### src/rtl/jericalla_seg.sv
// Two-stage operand-bank -> ALU pipeline with valid/ready handshakes on both ends.
// The result is written to a small RAM as it enters the output stage.
module jericalla_seg #(
  parameter int DATA_W = 32,
  parameter int ADDR_W = 4,
  parameter int OP_W   = 4,
  parameter int CNT_W  = 16
) (
  input  logic                      clk,
  input  logic                      rst_n,
  input  logic [3*ADDR_W+OP_W:0]    instruccion,
  input  logic                      in_valido,
  output logic                      in_listo,
  input  logic                      carga_en,
  input  logic [ADDR_W-1:0]         carga_dir,
  input  logic [DATA_W-1:0]         carga_dato,
  input  logic [ADDR_W-1:0]         rd_dir,
  output logic [DATA_W-1:0]         rd_dato,
  output logic [DATA_W-1:0]         salida,
  output logic                      Zflag,
  output logic                      Cflag,
  output logic                      out_valido,
  input  logic                      out_listo,
  output logic [CNT_W-1:0]          contador_ops
);
  localparam int IW    = 3*ADDR_W+OP_W+1;
  localparam int DEPTH = 2**ADDR_W;

  localparam logic [OP_W-1:0] OP_AND = OP_W'(0);
  localparam logic [OP_W-1:0] OP_OR  = OP_W'(1);
  localparam logic [OP_W-1:0] OP_ADD = OP_W'(2);
  localparam logic [OP_W-1:0] OP_SUB = OP_W'(3);
  localparam logic [OP_W-1:0] OP_SLT = OP_W'(4);
  localparam logic [OP_W-1:0] OP_NOR = OP_W'(5);
  localparam logic [OP_W-1:0] OP_XOR = OP_W'(6);
  localparam logic [OP_W-1:0] OP_SLL = OP_W'(7);
  localparam logic [OP_W-1:0] OP_SRL = OP_W'(8);

  logic [ADDR_W-1:0] in_dir, in_a, in_b;
  logic [OP_W-1:0]   in_op;
  logic              in_en;

  assign in_dir = instruccion[IW-1 -: ADDR_W];
  assign in_op  = instruccion[IW-1-ADDR_W -: OP_W];
  assign in_a   = instruccion[IW-1-ADDR_W-OP_W -: ADDR_W];
  assign in_b   = instruccion[ADDR_W:1];
  assign in_en  = instruccion[0];

  logic [DATA_W-1:0] bank_q [DEPTH];
  logic [DATA_W-1:0] ram_q  [DEPTH];

  logic              v1_q, v1_d;
  logic [DATA_W-1:0] a_q, b_q;
  logic [OP_W-1:0]   op_q;
  logic [ADDR_W-1:0] dir_q;
  logic              en_q;

  logic              ov_q, ov_d;
  logic [DATA_W-1:0] res_q;
  logic              z_q, c_q;
  logic [CNT_W-1:0]  cnt_q, cnt_d;

  logic adv1, adv2, accept;

  assign adv2   = ~ov_q | out_listo;
  assign adv1   = ~v1_q | adv2;
  assign accept = in_valido & adv1;

  assign in_listo     = adv1;
  assign out_valido   = ov_q;
  assign salida       = res_q;
  assign Zflag        = z_q;
  assign Cflag        = c_q;
  assign contador_ops = cnt_q;
  assign rd_dato      = ram_q[rd_dir];

  // ALU on the S1 registers
  logic [DATA_W-1:0] res;
  logic              cy;
  logic [4:0]        shamt;

  always_comb begin
    res   = '0;
    cy    = 1'b0;
    shamt = b_q[4:0];
    case (op_q)
      OP_AND: res = a_q & b_q;
      OP_OR:  res = a_q | b_q;
      OP_ADD: {cy, res} = {1'b0, a_q} + {1'b0, b_q};
      OP_SUB: begin
        res = a_q - b_q;
        cy  = (a_q < b_q);
      end
      OP_SLT: res = {{(DATA_W-1){1'b0}}, (a_q < b_q)};
      OP_NOR: res = ~(a_q | b_q);
      OP_XOR: res = a_q ^ b_q;
      OP_SLL: res = a_q << shamt;
      OP_SRL: res = a_q >> shamt;
      default: res = '0;
    endcase
  end

  always_comb begin
    v1_d  = adv1 ? accept : v1_q;
    ov_d  = adv2 ? v1_q : ov_q;
    cnt_d = (ov_q & out_listo) ? cnt_q + CNT_W'(1) : cnt_q;
  end

  always_ff @(posedge clk) begin
    if (!rst_n) begin
      v1_q  <= 1'b0;
      ov_q  <= 1'b0;
      res_q <= '0;
      z_q   <= 1'b0;
      c_q   <= 1'b0;
      cnt_q <= '0;
      a_q   <= '0;
      b_q   <= '0;
      op_q  <= '0;
      dir_q <= '0;
      en_q  <= 1'b0;
    end else begin
      v1_q  <= v1_d;
      ov_q  <= ov_d;
      cnt_q <= cnt_d;
      if (adv1 && accept) begin
        a_q   <= bank_q[in_a];
        b_q   <= bank_q[in_b];
        op_q  <= in_op;
        dir_q <= in_dir;
        en_q  <= in_en;
      end
      if (adv2 && v1_q) begin
        res_q <= res;
        z_q   <= (res == '0);
        c_q   <= cy;
      end
    end
  end

  // Bank read in S1 sees the pre-load value when a load hits the same address
  always_ff @(posedge clk) begin
    if (!rst_n) begin
      for (int i = 0; i < DEPTH; i++) bank_q[i] <= '0;
    end else if (carga_en) begin
      bank_q[carga_dir] <= carga_dato;
    end
  end

  always_ff @(posedge clk) begin
    if (!rst_n) begin
      for (int i = 0; i < DEPTH; i++) ram_q[i] <= '0;
    end else if (v1_q && adv2 && en_q) begin
      ram_q[dir_q] <= res;
    end
  end

endmodule

### config.mk
export PLATFORM = ihp-sg13g2
export DESIGN_NAME = jericalla_seg
export DESIGN_NICKNAME = d
export VERILOG_FILES = /design/src/rtl/jericalla_seg.sv
export SDC_FILE = /design/constraint.sdc
export NUM_CORES = 2
export LEC_CHECK = 0
export ABC_AREA = 1
export CAP_MARGIN = 25
export CORE_ASPECT_RATIO = 1.1
export CORE_MARGIN = 24
export CORE_UTILIZATION = 25
export CTS_CLUSTER_DIAMETER = 150
export DETAILED_ROUTE_END_ITERATION = 8
export DONT_BUFFER_PORTS = 1
export PLACE_DENSITY = 0.49
export SYNTH_ARGS = -nofsm -noshare
export SYNTH_HDL_FRONTEND = slang
export SYNTH_SLANG_ARGS = --single-unit
### constraint.sdc
create_clock -name clk -period 3.9 [get_ports clk]
set_input_delay 0.39 -clock clk [delete_from_list [all_inputs] [get_ports clk]]
set_output_delay 0.39 -clock clk [all_outputs]
set_load 0.01 [all_outputs]
==> results by group <==
Status
  • Status: finished clean

Power and ir drop
  • Logic pwr share: 8.2%
  • Clk network pwr share: 38.3%
  • Pleak: 22,170 nW
  • Sw Ratio: 19.74%
  • Reg power frac: 53.6%
  • Peak VDD IR: 0.01132 V
  • Int Pwr: 0.02438 W
  • Pwr Density: 219.8 nW/um^2
  • P_sw: 0.006000 W

Critical path
  • Max Fanout on Critical Path: 8
  • Crit-path slowest cell: buf_1
  • Largest stage delay on the critical path: 270 ps
  • CP startpoint kind: flop
  • Crit. End Element: flop
  • R2R Setup Slk: 350 ps
  • Worst Setup SP: b_q[0]
  • Reg2reg path depth: 43
  • Data required time of the critical path: 4170 ps
  • Crit path kind: reg2reg
  • Top cell by count, worst path: nand2_2
  • Worst R2R Start: b_q[0]
  • Reg2Reg Capture Point: ram_q[4][30]
  • Critical path arrival: 3820 ps

Clock tree
  • Clock Tree Buf Depth: 4
  • Clock Latency Late Sink: 420 ps
  • TritonCTS clock tree: built
  • H-tree depth: 5
  • Clock sinks: 1,149
  • Clock slew at reported path FFs: 20 ps
  • Post-CTS Resized: 0
  • CTS buffer count: 187
  • Root buf cell: buf_16

Cells and area
  • Layout area overhead: 13.45%
  • Design Area, Final: 138,300 sq um
  • Share of layout cells above drive strength 1: 4.125%
  • Layout Cells excl Fill: 10,380
  • Most frequent cells in the layout: o21ai_1, nand2_1, dfrbpq_1, tiehi, inv_1
  • # fillers: 33,330
  • Nets: 10,420
  • Commonest non-fill, non-tap cell in the layout: o21ai_1

Placed design
  • Placed cell area: 128,500 sq um
  • DP Cell Count: 10,130
  • Port Buf Inserts: 0
  • Global placer's final weighted congestion: 0.5224
  • Post-DP HPWL: 275,200 microns

Drt
  • Initial drt markers: 4,558
  • Post-route ant nets: 0
  • Drt drc: 0
  • Routed len/inst: 36.07 microns
  • Vias/cell: 6.307
  • Drt pass-1 iters: 7
  • WL final: 374,300 microns
  • Via count: 65,460

Timing
  • Fin. Hold Viols: 0
  • RSZ-0062 raised after global routing: no
  • Max-fanout violation count: 0
  • Clk_skew: 25.13 ps
  • Tmin final: 3547 ps
  • Fmax achieved: 281.9 MHz
  • Normalized max-slew margin: 59.25%
  • Setup violators final: 0
  • Final slew viol count: 0
  • Period utilization: 90.95%
  • Worst-Margin Slew: 1022 ps
  • Post-route setup TNS: 0 ps

GRT
  • Initial antenna violation count: 9
  • First-pass GRT wire length: 530,400 microns
  • GRT Total Usage: 8.351%
  • Vias in the first global route: 63,540
  • Largest net degree at the start of global routing: 292
  • GR Overflow Total: 0

Min path
  • Hold Path Sink: b_q[30]
  • Min-Delay Path Class: in2reg
  • Min-delay src: rst_n
  • WHS Path Cells: 2

Run
  • Max cap viols: 0

Floorplanning
  • Die width: 713.8 microns
  • Count of inserted tapcells: 0
  • # IOs: 146
  • Initial Util: 25.10%
  • Die span in y: 780.4 microns
  • Core area: 485,700 sq um
  • Row cnt: 193
  • Die footprint: 557,100 sq um

Logic synthesis
  • Synth Warn #: 1
  • Ys flop type: dfrbpq_1
  • Distinct cell type count after synthesis: 38
  • Synthesized area per cell: 13.58 sq um
  • Post-synthesis sequential area ratio: 46.17%
  • Synthesis-stage register bit count: 1,149
  • Synthesized instance count: 8,975
  • Mapped Area: 121,900 sq um
## what timing repair did
action | CTS | global route
endpoints found under the setup margin | 0 | 1
hold endpoints to repair | 45 | 0
hold buffers | 27 | 0
setup buffers | 0 | 6
## worst max-delay path by stage
stage                         endpoint  slack (ps)
after floorplan                  Zflag        1160
after global routing       ram_q[2][0]         0.9
final                     ram_q[4][30]         350
after CTS                 ram_q[3][31]         400
after global placement           Zflag         370
after detailed placement  ram_q[3][31]         360
## power groups by stage
stage / sequential (W) / clock [W] / combinational [W]
floorplan: 0.0163 / 0 / 0.00178
global placement: 0.0164 / 0 / 0.00243
detailed placement: 0.0164 / 0 / 0.00244
CTS: 0.0163 / 0.0116 / 0.00247
global route: 0.0163 / 0.0121 / 0.00278
finish: 0.0163 / 0.0116 / 0.00248
## Yosys cell counts, types with 52 or more instances
master | n | area [sq um]
a21o_1 | 52 | 660.4
nor3_1 | 63 | 571.5
inv_1 | 1005 | 5470
buf_1 | 756 | 5487
nand2_1 | 1589 | 11530
nor2_1 | 276 | 2003
a21oi_1 | 974 | 8836
nand2_2 | 105 | 1143
dfrbpq_1 | 1149 | 56290
o21ai_1 | 1991 | 18060
nand2b_1 | 103 | 934.4
nand3_1 | 514 | 4663
## final cells by class
cell class                 instances  area (sq um)  area share [%]
tie                             1149          8339           6.029
antenna                            3         16.33         0.01181
inverter                        1033          5699           4.120
clock inverter                     4         29.03         0.02099
clock buffer                     203          9208           6.657
timing repair buffer             908          7018           5.074
multi-input combinational       5929         51720           37.39
sequential                      1149         56290           40.70
## routing by layer
metal / global-route usage [%] / vias to the layer above / wire length (microns)
Metal5: 0.1329 / - / 1631
Metal4: 0.4819 / 58 / 21460
Metal3: 13.65 / 2498 / 168900
Metal2: 19.70 / 30940 / 182300
Metal1: - / 31960 / -
## critical path: cells and delay by family (launching register included)
kind | cells | cell delay, ps
AO/OA/AOI/OAI | 2 | 220
flip-flops | 1 | 250
buffers and inverters | 2 | 460
AND/OR/NAND/NOR | 39 | 2450
## stage by stage
step | setup WS (ps) | util [%] | total power [W] | hold slack [ps]
global route | 0.9113 | 28.48 | 0.03119 | 17.90
global placement | 371.0 | 26.47 | 0.01885 | 277.8
detailed placement | 360.4 | 26.47 | 0.01886 | 281.1
finish | 352.8 | 28.48 | 0.03040 | 121.6
CTS | 398.0 | 28.46 | 0.03041 | 1.911
floorplan | 1165 | - | 0.01810 | 267.9
## sequential cells by signal, summed over array words and instances (netlist names)
name and flops:
Cflag 1, bank_q 512, contador_ops 16, en_q 1, v1_q 1, a_q 32, out_valido 1, ram_q 512
Zflag 1, dir_q 4, salida 32, b_q 32, op_q 4
## cell families (layout without fill, tap and decap cells)
group,Yosys count,count (layout),synth area share [%]
AO/OA/AOI/OAI,3091,3091,23.38
XOR/XNOR,11,11,0.1310
buffers and inverters,1896,2148,11.41
flip-flops,1149,1149,46.17
multiplexers,44,44,0.6593
other,1,1152,0.005953
AND/OR/NAND/NOR,2783,2783,18.25
Power figures use the tool's default switching activity.
